`config.mk`:
```
export PLATFORM = asap7
export DESIGN_NAME = add_pipelined
export DESIGN_NICKNAME = d
export VERILOG_FILES = /design/src/rtl/add_pipelined.sv
export SDC_FILE = /design/constraint.sdc
export NUM_CORES = 1
export LEC_CHECK = 0
export BUFFER_PORTS_ARGS = -buffer_cell BUFx2_ASAP7_75t_R
export CAP_MARGIN = 25
export CORE_ASPECT_RATIO = 0.6
export CORE_MARGIN = 1
export CORE_UTILIZATION = 30
export CORNER = TC
export DETAILED_ROUTE_END_ITERATION = 7
export HOLD_SLACK_MARGIN = 15.0
export MAX_ROUTING_LAYER = M5
export SYNTH_ARGS = -nofsm -noshare
export SYNTH_HDL_FRONTEND = slang
export SYNTH_SLANG_ARGS = --single-unit
```
`constraint.sdc`:
```
# times in ps, capacitances in fF
create_clock -name clk -period 365 [get_ports clk]
set_input_delay 36.5 -clock clk [delete_from_list [all_inputs] [get_ports clk]]
set_output_delay 36.5 -clock clk [all_outputs]
set_load 2 [all_outputs]
```
`src/rtl/add_pipelined.sv`:
```
// Pipelined adder: the operands are split LSB-first into STAGES slices and one slice is added per stage.
// The slice carry, the not-yet-added upper operand slices and the finished lower sum slices travel with each entry.
module add_pipelined #(
  parameter int WIDTH  = 32,
  parameter int STAGES = 4
) (
  input  logic             clk,
  input  logic             rst_n,
  input  logic             in_valid,
  output logic             in_ready,
  input  logic [WIDTH-1:0] a,
  input  logic [WIDTH-1:0] b,
  input  logic             ci,
  output logic             out_valid,
  input  logic             out_ready,
  output logic [WIDTH-1:0] o,
  output logic             co,
  output logic             busy
);

  localparam int SW = (WIDTH + STAGES - 1) / STAGES;
  localparam int LW = WIDTH - (STAGES - 1) * SW;

  if (WIDTH < 2 || WIDTH > 64) begin : g_bad_width
    $error("add_pipelined: WIDTH must be in 2..64");
  end
  if (STAGES < 1 || STAGES > 8 || STAGES > WIDTH) begin : g_bad_stages
    $error("add_pipelined: STAGES must be in 1..8 and not exceed WIDTH");
  end
  if (LW <= 0) begin : g_bad_slice
    $error("add_pipelined: WIDTH/STAGES leaves an empty last slice");
  end

  // Valid/ready: a transfer happens in a cycle where valid and ready are both high.
  // All stages advance together on en and hold otherwise; in_ready is en and never looks at in_valid.
  logic             en;
  logic [WIDTH-1:0] a_s [STAGES];
  logic [WIDTH-1:0] b_s [STAGES];
  logic [WIDTH-1:0] s_s [STAGES+1];
  logic             c_s [STAGES+1];
  logic             v_s [STAGES+1];

  assign en       = !out_valid || out_ready;
  assign in_ready = en;

  assign a_s[0] = a;
  assign b_s[0] = b;
  assign s_s[0] = '0;
  assign c_s[0] = ci;
  assign v_s[0] = in_valid;

  for (genvar k = 0; k < STAGES; k++) begin : g_stage
    localparam int LO  = k * SW;
    localparam int SLW = (k == STAGES - 1) ? ((LW > 0) ? LW : 1) : SW;

    logic [SLW:0]     slice_sum;
    logic [WIDTH-1:0] sum_d;
    logic [WIDTH-1:0] sum_q;
    logic             carry_q;
    logic             valid_q;

    assign slice_sum = {1'b0, a_s[k][LO +: SLW]} + {1'b0, b_s[k][LO +: SLW]}
                     + {{SLW{1'b0}}, c_s[k]};

    // Lower slices come finished from the previous stage; this stage fills in its own slice.
    always_comb begin
      sum_d             = s_s[k];
      sum_d[LO +: SLW]  = slice_sum[SLW-1:0];
    end

    always_ff @(posedge clk or negedge rst_n) begin
      if (!rst_n) begin
        valid_q <= 1'b0;
        carry_q <= 1'b0;
        sum_q   <= '0;
      end else if (en) begin
        valid_q <= v_s[k];
        carry_q <= slice_sum[SLW];
        sum_q   <= sum_d;
      end
    end

    assign s_s[k+1] = sum_q;
    assign c_s[k+1] = carry_q;
    assign v_s[k+1] = valid_q;

    // Operand skew registers: only stages with slices still to add need them.
    if (k < STAGES - 1) begin : g_skew
      logic [WIDTH-1:0] a_q;
      logic [WIDTH-1:0] b_q;

      always_ff @(posedge clk or negedge rst_n) begin
        if (!rst_n) begin
          a_q <= '0;
          b_q <= '0;
        end else if (en) begin
          a_q <= a_s[k];
          b_q <= b_s[k];
        end
      end

      assign a_s[k+1] = a_q;
      assign b_s[k+1] = b_q;
    end
  end

  always_comb begin
    busy = 1'b0;
    for (int k = 1; k <= STAGES; k++) begin
      busy = busy | v_s[k];
    end
  end

  assign out_valid = v_s[STAGES];
  assign o         = s_s[STAGES];
  assign co        = c_s[STAGES];

endmodule
```
==> out/metrics.cfg, run 1 <==
[power]
cellPowerDensity_nw_per_um2=18200
power.static_leakage_nw=112
irDropWorstVdd_mv=6.14

[cts]
cts_setup_buffers=0
htree_levels=4
cts_sinks=184
numCtsBuffers=17
clk_pin_slew_worst_paths_ps=20
clock_latency_ps=85
cts_tree=done
clock_path_buffers=2
ctsRootBufferMaster=BUFx8
cts_hold_buf=162

[die]
die_h_um=18.2
coreArea_um2=430
die-area_um2=529
die_w_um=29.0
rows=59
initial_core_util=0.306
ios=105

[finish]
drive_gt1_frac=0.432
multiInputGateArea_um2=56.1
area_growth_pct=29.8
regArea_um2=69.8
fin_area_um2=171
fillerInstances=2118
num_antenna_cells=0
nNetsFinal=1336

[global_route]
m3_usage=0.113
grt_most_used_layer=M2
gr-total-overflow=0
gr-usage-all-layers=0.0792
grt_start_max_net_pins=103
grt_pass1_vias=8249
grtUsagem4=0.0214
grt_pass1_wl_mm=4.14
use_m2=0.147

[logic_synthesis]
synth_top_area_share=0.530
synthTopCellsByArea=DFFASRHQNx1 53%, AOI21x1 6.6%, AND2x2 5.9%, AO21x1 4.3%, OA21x2 4.3%
synthesis.area_um2=132
synth_most_common_cell=DFFASRHQNx1
yosysSeqAreaShare=0.530
synthCells=813
ys_async_sr_fraction=1.00
yosys_most_used_dff=DFFASRHQNx1
yosysWarnings=1
synth_seq_cells=184
synth.distinct_cells=34
synthTopCellsByCount=184 x DFFASRHQNx1, 89 x AND2x2, 74 x AOI21x1
post-synth-top-area-cell=DFFASRHQNx1
synth_area_per_cell_um2=0.162

[timing]
rsz0062_at_grt=false
setup_viol=0
clock_skew_ps=10.3
timing_worst_slew_pin_value_ps=180
tns_ps=0
slew_viol_final=0
hold_violations=0
slew_headroom=0.437
fmax_ghz=2.89
fin_crit_ps=346
fin_ws_ps=19.4
period_share=0.947

[critical_path]
end_kind=primary output
worstPathArrival_ps=309
critPathLaunchType=flip-flop
rr_worst_depth=9
critPathKind=reg -> out
crit_fanout=50
cp_data_required_time_ps=329
r2r-end=co
regToRegSetupSlack_ps=20
r2r_start=g_stage[2].carry_q

[route]
drc_errors=0
drt_wl_total_mm=2.53
postRouteAntennaNets=0
vias=8659
routedWlPerCell_um=1.78
first_pass_iters=4
routed_via_density=6.10
drt_iter0_drc=224

[placed_design]
gp_congestion=0.581
io_buffers=104
place_hpwl_mm=1.66
place_worst_setup_slack_ps=22.6
place_area_um2=151

[min_path]
hp-class=in -> async

[outcome]
status=finished clean

[job]
max_cap_violations=0

## worst max-delay path, stage by stage (launching register included)
cell and delay (ps):
DFFASRHQNx1 69, NOR2x2 30, INVx8 32, BUFx3 51, BUFx2 31
## area by class of cell
type	count	share of cell area
sequential	184	0.408
inverter	61	0.0162
clock buffer	20	0.0337
tap	148	0.0252
clock inverter	12	0.0139
timing repair buffer	286	0.128
tie	184	0.0471
multi-input combinational	525	0.328
## logic make-up (layout without fill, tap and decap cells)
| logic type | Yosys count | after routing | synth area share |
|---|---|---|---|
| AOI/OAI and AO/OA | 223 | 223 | 0.187 |
| DFF | 184 | 184 | 0.530 |
| xor gates and xnor gates | 40 | 40 | 0.0488 |
| and+or+nand+nor | 231 | 231 | 0.155 |
| adders and majority gates | 31 | 31 | 0.0353 |
| other | 1 | 184 | 0.000332 |
| buffers and inverters | 103 | 379 | 0.0438 |
## registers in the layout, indices dropped and copies added, names as in the netlist
signal              cells
g_stage.sum_q          48
out_valid               1
co                      1
g_stage.carry_q         3
o                      32
g_stage.g_skew.a_q     48
g_stage.g_skew.b_q     48
g_stage.valid_q         3
## power by group
part           internal [mW]  switching (mW)  leakage [nW]  total, mW
logic                  0.718           0.583          67.6       1.30
registers              0.964           0.209          33.5       1.17
clock network          0.355           0.277          10.7      0.632
total                   2.04            1.07           112       3.11
## through the flow
| step | utilization | power (mW) | instances | hold slack, ps |
|---|---|---|---|---|
| 6_report | 0.397 | 3.11 | 1420 | 14.1 |
| 4_1_cts | 0.397 | 3.13 | 1420 | 16.2 |
| 3_3_place_gp | 0.351 | 2.42 | 1226 | 56.1 |
| 2_1_floorplan | - | 2.22 | 996 | 15.3 |
| 3_5_place_dp | 0.351 | 2.43 | 1226 | 56.7 |
| 5_1_grt | 0.397 | 3.23 | 1420 | 17.7 |
## metal layers
layer / part of all wire / vias to the layer above / wire length [µm]
M1: - / 3340 / -
M2: 0.44 / 4951 / 1100
M3: 0.46 / 293 / 1170
M4: 0.063 / 75 / 159
M5: 0.034 / 0 / 87
M6: 0 / 0 / 0
M7: 0 / - / 0
## placed cells by master, fill, tap and decap left out, types with 6 or more instances in the layout
| cell type | n |
|---|---|
| BUFx3 | 13 |
| BUFx16f | 16 |
| NOR2x1 | 57 |
| XNOR2x2 | 22 |
| OR2x2 | 13 |
| AOI21x1 | 74 |
| BUFx2 | 265 |
| AND3x1 | 7 |
| AND2x2 | 89 |
| MAJx2 | 23 |
| DFFASRHQNx1 | 184 |
| AO21x1 | 65 |
| NAND2x1 | 54 |
| FAx1 | 8 |
| INVx1 | 60 |
| XOR2x2 | 17 |
| OA21x2 | 55 |
| TIEHIx1 | 184 |
| OR3x1 | 6 |
## how the worst max path moves through the flow
| stage | start | endpoint | slack, ps |
|---|---|---|---|
| after floorplan | g_stage[2].carry_q | co | 40 |
| after global placement | g_stage[2].carry_q | co | 24 |
| after detailed placement | g_stage[2].carry_q | co | 23 |
| after CTS | out_valid | in_ready | 15 |
| after global routing | out_valid | in_ready | 6 |
| final | out_valid | in_ready | 19 |
Note: power is estimated with default switching activity, not from simulation.
==> run 2, diff against run 1 <==
--- a/config.mk
+++ b/config.mk
@@ -14,6 +14,7 @@
 export DETAILED_ROUTE_END_ITERATION = 7
 export HOLD_SLACK_MARGIN = 15.0
 export MAX_ROUTING_LAYER = M5
+export RECOVER_POWER = 50
 export SYNTH_ARGS = -nofsm -noshare
 export SYNTH_HDL_FRONTEND = slang
 export SYNTH_SLANG_ARGS = --single-unit
==> run 2 against run 1 <==
  * Global-route usage stayed put
  * Sequential share of layout area increased by 0.070 points
  * The flow now finishes with violations (slew limit)
  * Power is essentially flat
  * Critical path depth stayed put
  * Largest cell class unchanged
  * Sequential power about the same
  * Die area is the same
  * Largest power group unchanged
==> out/metrics.cfg, run 2 (synthesis results as in run 1) <==
[timing]
clock_skew_ps=10.6  ; +0.237 ps
rsz0062_at_grt=false
fin_ws_ps=19.6  ; +0.248 ps
hold_violations=0  ; unchanged
slew_viol_final=69  ; +69
fmax_ghz=2.90  ; about the same
timing_worst_slew_pin_value_ps=346  ; +166 ps
fin_crit_ps=345  ; -0.248 ps
period_share=0.946  ; about the same
setup_viol=0  ; unchanged
slew_headroom=-0.0809  ; -0.518
whs_ps=20.1  ; +6.01 ps
tns_ps=0  ; unchanged

[finish]
drive_gt1_frac=0.432  ; unchanged
fin_area_um2=171  ; -0.17%
reg_top3=g_stage.g_skew.a_q (48), g_stage.g_skew.b_q (48), g_stage.sum_q (48)
final_cell_mix=273 x BUFx2, 184 x DFFASRHQNx1, 184 x TIEHIx1
fillerInstances=2120  ; +0.094%
final_common_cell=BUFx2
nNetsFinal=1336  ; unchanged
area_growth_pct=29.6
num_antenna_cells=0  ; unchanged

[global_route]
grt_pass1_vias=8249  ; unchanged
gr-usage-all-layers=0.0792  ; unchanged
grt_start_max_net_pins=103  ; unchanged
grt_pass1_wl_mm=4.14  ; unchanged
gr-total-overflow=0  ; unchanged

[route]
first_pass_iters=4  ; unchanged
drt-m2-wl_mm=1.10  ; -0.72%
drt_iter0_drc=227  ; +1.3%
drt_wl_total_mm=2.52  ; about the same
postRouteAntennaNets=0  ; unchanged
routed.top_layer=M5
routed_via_density=6.09  ; -0.12%
routed-wl-m4_um=160  ; +0.63%
vias=8649  ; -0.12%
wl_m3_mm=1.18  ; +0.51%
drc_errors=0  ; unchanged
routedWlPerCell_um=1.78  ; about the same

[critical_path]
worstPathArrival_ps=309  ; about the same
path_buf_inv=3  ; unchanged
cp_data_required_time_ps=329  ; about the same
critPathKind=reg -> out
crit_chain=NOR2x2, INVx8, BUFx3, BUFx2
end_kind=primary output
crit_path_max_incr_delay_ps=69  ; about the same
cp_slowest_cell=DFFASRHQNx1
cp_top_family=buffers and inverters
crit_fanout=50  ; unchanged
critPathLaunchType=flip-flop

[power]
p_sw_frac=0.344  ; about the same
pwr-share-seq=0.378  ; about the same
cellPowerDensity_nw_per_um2=18200  ; +0.13%
p_switching_mw=1.07  ; about the same
irDropWorstVdd_mv=6.14  ; about the same
combPwrFrac=0.419  ; about the same
clkPwrFrac=0.203  ; about the same
internal_power_mw=2.04  ; about the same
power.static_leakage_nw=111  ; -0.50%

[job]
max_cap_violations=0  ; unchanged

[cts]
cts_tree=done
clock_path_buffers=2  ; unchanged
ctsRootBufferMaster=BUFx8
cts_sinks=184  ; unchanged
numCtsBuffers=17  ; unchanged
cts_setup_buffers=0  ; unchanged
clk_pin_slew_worst_paths_ps=20  ; about the same
htree_levels=4  ; unchanged
clock_latency_ps=86  ; about the same

[die]
coreArea_um2=430  ; unchanged
initial_core_util=0.306  ; unchanged
die_h_um=18.2  ; unchanged
ios=105  ; unchanged
die_w_um=29.0  ; unchanged
rows=59  ; unchanged
die-area_um2=529  ; unchanged

[placed_design]
place_hpwl_mm=1.66  ; unchanged
io_buffers=104  ; unchanged
place_area_um2=151  ; unchanged
place_worst_setup_slack_ps=22.6  ; unchanged
gp_congestion=0.581  ; unchanged

[outcome]
status=finished, violations left
violations=slew limit

[min_path]
hp-class=in -> reg

## run 2: cell count changes in the layout (fill, tap and decap cells not counted)
cell,delta
BUFx6f,-1
BUFx2,+8
BUFx5,-1
BUFx3,-5
BUFx8,-1
## run 2: final cells by class
cell class	instances	area, µm²	share of cell area
inverters	61	2.77	0.0162
multi-input cells	525	56.1	0.329
repair buffers	286	21.5	0.126
clock buffers	20	5.76	0.0337
clock inverters	12	2.38	0.0139
tie cells	184	8.05	0.0472
well taps	148	4.32	0.0253
flip-flops and latches	184	69.8	0.409
## run 2: layer usage
layer,up-vias,GRT usage
M7,-,-
M6,0,-
M5,0,0.0179
M4,75,0.0214
M3,288,0.113
M2,4946,0.147
M1,3340,-
## run 2: power by group through the flow
| stage | logic, mW | registers (mW) | clock network, mW |
|---|---|---|---|
| finish | 1.30 | 1.17 | 0.632 |
| global route | 1.37 | 1.19 | 0.662 |
| detailed placement | 1.24 | 1.19 | 0 |
| CTS | 1.31 | 1.18 | 0.640 |
| floorplan | 1.07 | 1.15 | 0 |
| global placement | 1.23 | 1.19 | 0 |
## run 2: worst min-delay path, cell delays in order
cell    delay, ps
BUFx2          15
BUFx2          17
BUFx2          17
AO21x1         19
BUFx2          17
## run 2: what timing repair did
item / in CTS / in global routing
setup endpoints to repair: 0 / 0
hold buffers: 162 / 0
endpoints found under the hold margin: 121 / 0
## run 2: metrics by stage
stage	util	total power [mW]	instances
finish	0.397	3.10	1420
global route	0.397	3.23	1420
detailed placement	0.351	2.43	1226
CTS	0.397	3.13	1420
floorplan	-	2.22	996
global placement	0.351	2.42	1226
## run 2: final timing paths
path	start	endpoint	slack (ps)	depth (start not counted)
min in group asynchronous	rst_n	g_stage[0].g_skew.b_q[17]	32	4
hold reg to reg	g_stage[1].sum_q[9]	g_stage[2].sum_q[9]	52	1
max in group asynchronous	rst_n	g_stage[2].sum_q[8]	184	4
hold / removal	b[15]	g_stage[0].g_skew.b_q[15]	20	5
setup / recovery	out_valid	in_ready	20	4
setup reg to reg	g_stage[2].carry_q	co	20	9
==> run 3, diff against run 2 <==
--- a/config.mk
+++ b/config.mk
@@ -14,6 +14,7 @@
 export DETAILED_ROUTE_END_ITERATION = 7
 export HOLD_SLACK_MARGIN = 15.0
 export MAX_ROUTING_LAYER = M5
+export PLACE_DENSITY_LB_ADDON = 0.1
 export RECOVER_POWER = 50
 export SYNTH_ARGS = -nofsm -noshare
 export SYNTH_HDL_FRONTEND = slang
==> constraint.sdc (replaced) <==
# times in ps, capacitances in fF
create_clock -name clk -period 370 [get_ports clk]
set_input_delay 37 -clock clk [delete_from_list [all_inputs] [get_ports clk]]
set_output_delay 37 -clock clk [all_outputs]
set_load 2 [all_outputs]
==> run 3 against run 2 <==
  * The flow now finishes without violations
  * Via count decreased by 1.1%
  * Combinational power hardly changed
  * Sequential cell count did not move
  * Non-clock buffer count fell by 2
  * Critical path depth rose by 5
  * Global-route usage barely moved
  * Wire length about the same
  * Utilization fell by 0.12 points
  * Power fell by 1.4%
  * Count of clock-buffer cells in the layout is 2 higher
  * Critical endpoint is now co
  * Largest power group unchanged
==> out/metrics.cfg, run 3 (synthesis results as in run 1) <==
[placed_design]
dp.cells=1223  ; -0.24%
io_buffers=104  ; unchanged
place_hpwl_mm=1.69  ; +1.5%
gp_congestion=0.574  ; -1.3%

[timing]
fin_crit_ps=344
clock_skew_ps=7.93  ; -2.65 ps
timing_worst_slew_pin_value_ps=239  ; -107 ps
hold_violations=0  ; unchanged
period_share=0.929
whs_ps=19.9  ; -0.221 ps
setup_viol=0  ; unchanged
slew_headroom=0.252  ; +0.333
slew_viol_final=0  ; -100%
fmax_ghz=2.91
tns_ps=0  ; unchanged
rsz0062_at_grt=false

[finish]
nNetsFinal=1334  ; -0.15%
final_cell_mix=274 x BUFx2, 184 x DFFASRHQNx1, 184 x TIEHIx1
fillerInstances=2255  ; +6.4%
reg_top3=g_stage.g_skew.a_q (48), g_stage.g_skew.b_q (48), g_stage.sum_q (48)
regArea_um2=69.8  ; unchanged
multiInputGateArea_um2=56.1  ; -0.10%
drive_gt1_frac=0.431  ; -0.00168
num_antenna_cells=0  ; unchanged
final_common_cell=BUFx2
layout.cells.non_filler=1418  ; -0.14%
area_growth_pct=29.2

[die]
die_w_um=29.0  ; unchanged
rows=59  ; unchanged
die-area_um2=529  ; unchanged
initial_core_util=0.306  ; unchanged
coreArea_um2=430  ; unchanged
die_h_um=18.2  ; unchanged
ios=105  ; unchanged

[critical_path]
crit_chain=INVx1, FAx1, INVx1, FAx1, MAJx2, OA221x2, OR3x1, MAJx2, AOI221x1
crit_fanout=2  ; -96%
cp_slowest_cell=DFFASRHQNx1
critPathLaunchType=flip-flop
worstPathArrival_ps=399  ; +90 ps
startpoint=g_stage[2].carry_q
r2r_start=g_stage[2].carry_q
end_kind=flip-flop
critPathKind=reg -> reg
crit_path_max_incr_delay_ps=63  ; -6 ps
cp_data_required_time_ps=425  ; +97 ps

[power]
internal_power_mw=2.02  ; -0.73%
irDropWorstVdd_mv=5.23  ; -15%
p_sw_frac=0.339  ; -0.00475
power.static_leakage_nw=111  ; about the same
combPwrFrac=0.418  ; about the same
pwr-share-seq=0.378  ; about the same
p_switching_mw=1.04  ; -2.8%
cellPowerDensity_nw_per_um2=18000  ; -1.1%
clkPwrFrac=0.204  ; about the same

[job]
max_cap_violations=0  ; unchanged

[cts]
cts_tree=done
htree_levels=4  ; unchanged
numCtsBuffers=17  ; unchanged
ctsRootBufferMaster=BUFx8
clock_latency_ps=83  ; -3 ps
cts_sinks=184  ; unchanged
clk_pin_slew_worst_paths_ps=14  ; -7 ps
clock_path_buffers=2  ; unchanged
cts_resized=0

[route]
first_pass_iters=4  ; unchanged
routed_via_density=6.03  ; -0.95%
postRouteAntennaNets=0  ; unchanged
drt_iter0_drc=220  ; -3.1%
vias=8555  ; -1.1%
routedWlPerCell_um=1.78  ; about the same
drt_wl_total_mm=2.52  ; about the same
drc_errors=0  ; unchanged

[global_route]
grt_pass1_wl_mm=4.12  ; -0.63%
grt_start_max_net_pins=70  ; -32%
use_m2=0.159  ; +0.0120
grt_most_used_layer=M2
grt_pass1_vias=8148  ; -1.2%
gr-usage-all-layers=0.0789  ; -0.000382
grtUsagem4=0.0185  ; -0.00292
m3_usage=0.105  ; -0.00862
gr-total-overflow=0  ; unchanged

[min_path]
min_from=out_ready
hp-class=in -> reg

[outcome]
status=finished clean

==> run 3: changes by cell type in the layout (fill, tap and decap cells not counted), moves of 2 or more <==
cell          change
BUFx3             -6
BUFx6f            +4
CKINVDCx6p67      -4
CKINVDCx5p33      +2
INVx3             +2
INVx4             -2
==> run 3: metrics by stage <==
step | total power [mW] | instance area, µm² | utilization | setup slack, ps
floorplan | 2.19 | 140 | - | 44.7
global placement | 2.40 | 151 | 0.351 | 29.4
detailed placement | 2.40 | 151 | 0.351 | 28.9
CTS | 3.09 | 170 | 0.396 | 26.0
global route | 3.19 | 170 | 0.396 | 15.4
finish | 3.06 | 170 | 0.396 | 26.4
==> run 3: area by class of cell <==
class                      count  area share
sequential                   184       0.410
tie                          184      0.0473
clock buffer                  22      0.0361
clock inverter                10     0.00943
tap                          148      0.0254
timing repair buffer         284       0.126
multi-input combinational    525       0.330
inverter                      61      0.0163
==> run 3: what timing repair did <==
| item | CTS | global route |
|---|---|---|
| endpoints found under the hold margin | 96 | 0 |
| hold buffers | 163 | 0 |
| setup buffers | 0 | 0 |
| setup endpoints to repair | 0 | 0 |
==> run 3: critical path: cells and delay by family (launching register included) <==
| family | cells | cell delay (ps) |
|---|---|---|
| adders and majority gates | 4 | 128 |
| DFF | 1 | 63 |
| AOI/OAI and AO/OA | 2 | 48 |
| buffers and inverters | 2 | 41 |
| and+or+nand+nor | 1 | 37 |
==> run 3: final timing paths <==
check	endpoint	slack, ps	cells after the start
worst max-delay path	co	26	9
worst min-delay path	o[31]	20	4
worst max register to register	co	26	9
worst min register to register	g_stage[2].g_skew.a_q[27]	52	1
max in group asynchronous	g_stage[0].g_skew.a_q[20]	227	5
min in group asynchronous	g_stage[0].sum_q[3]	44	5
==> run 3: power by group through the flow <==
stage | clock [mW] | sequential (mW) | combinational, mW
after floorplan | 0 | 1.14 | 1.06
after global placement | 0 | 1.17 | 1.23
after detailed placement | 0 | 1.17 | 1.23
after CTS | 0.637 | 1.16 | 1.30
after global routing | 0.654 | 1.18 | 1.36
final | 0.625 | 1.16 | 1.28
==> run 3: metal layers <==
metal	wire length, µm	share of wire
M2	1240	0.49
M3	1080	0.43
M4	112	0.044
M5	91	0.036
M6	0	0
M7	0	0
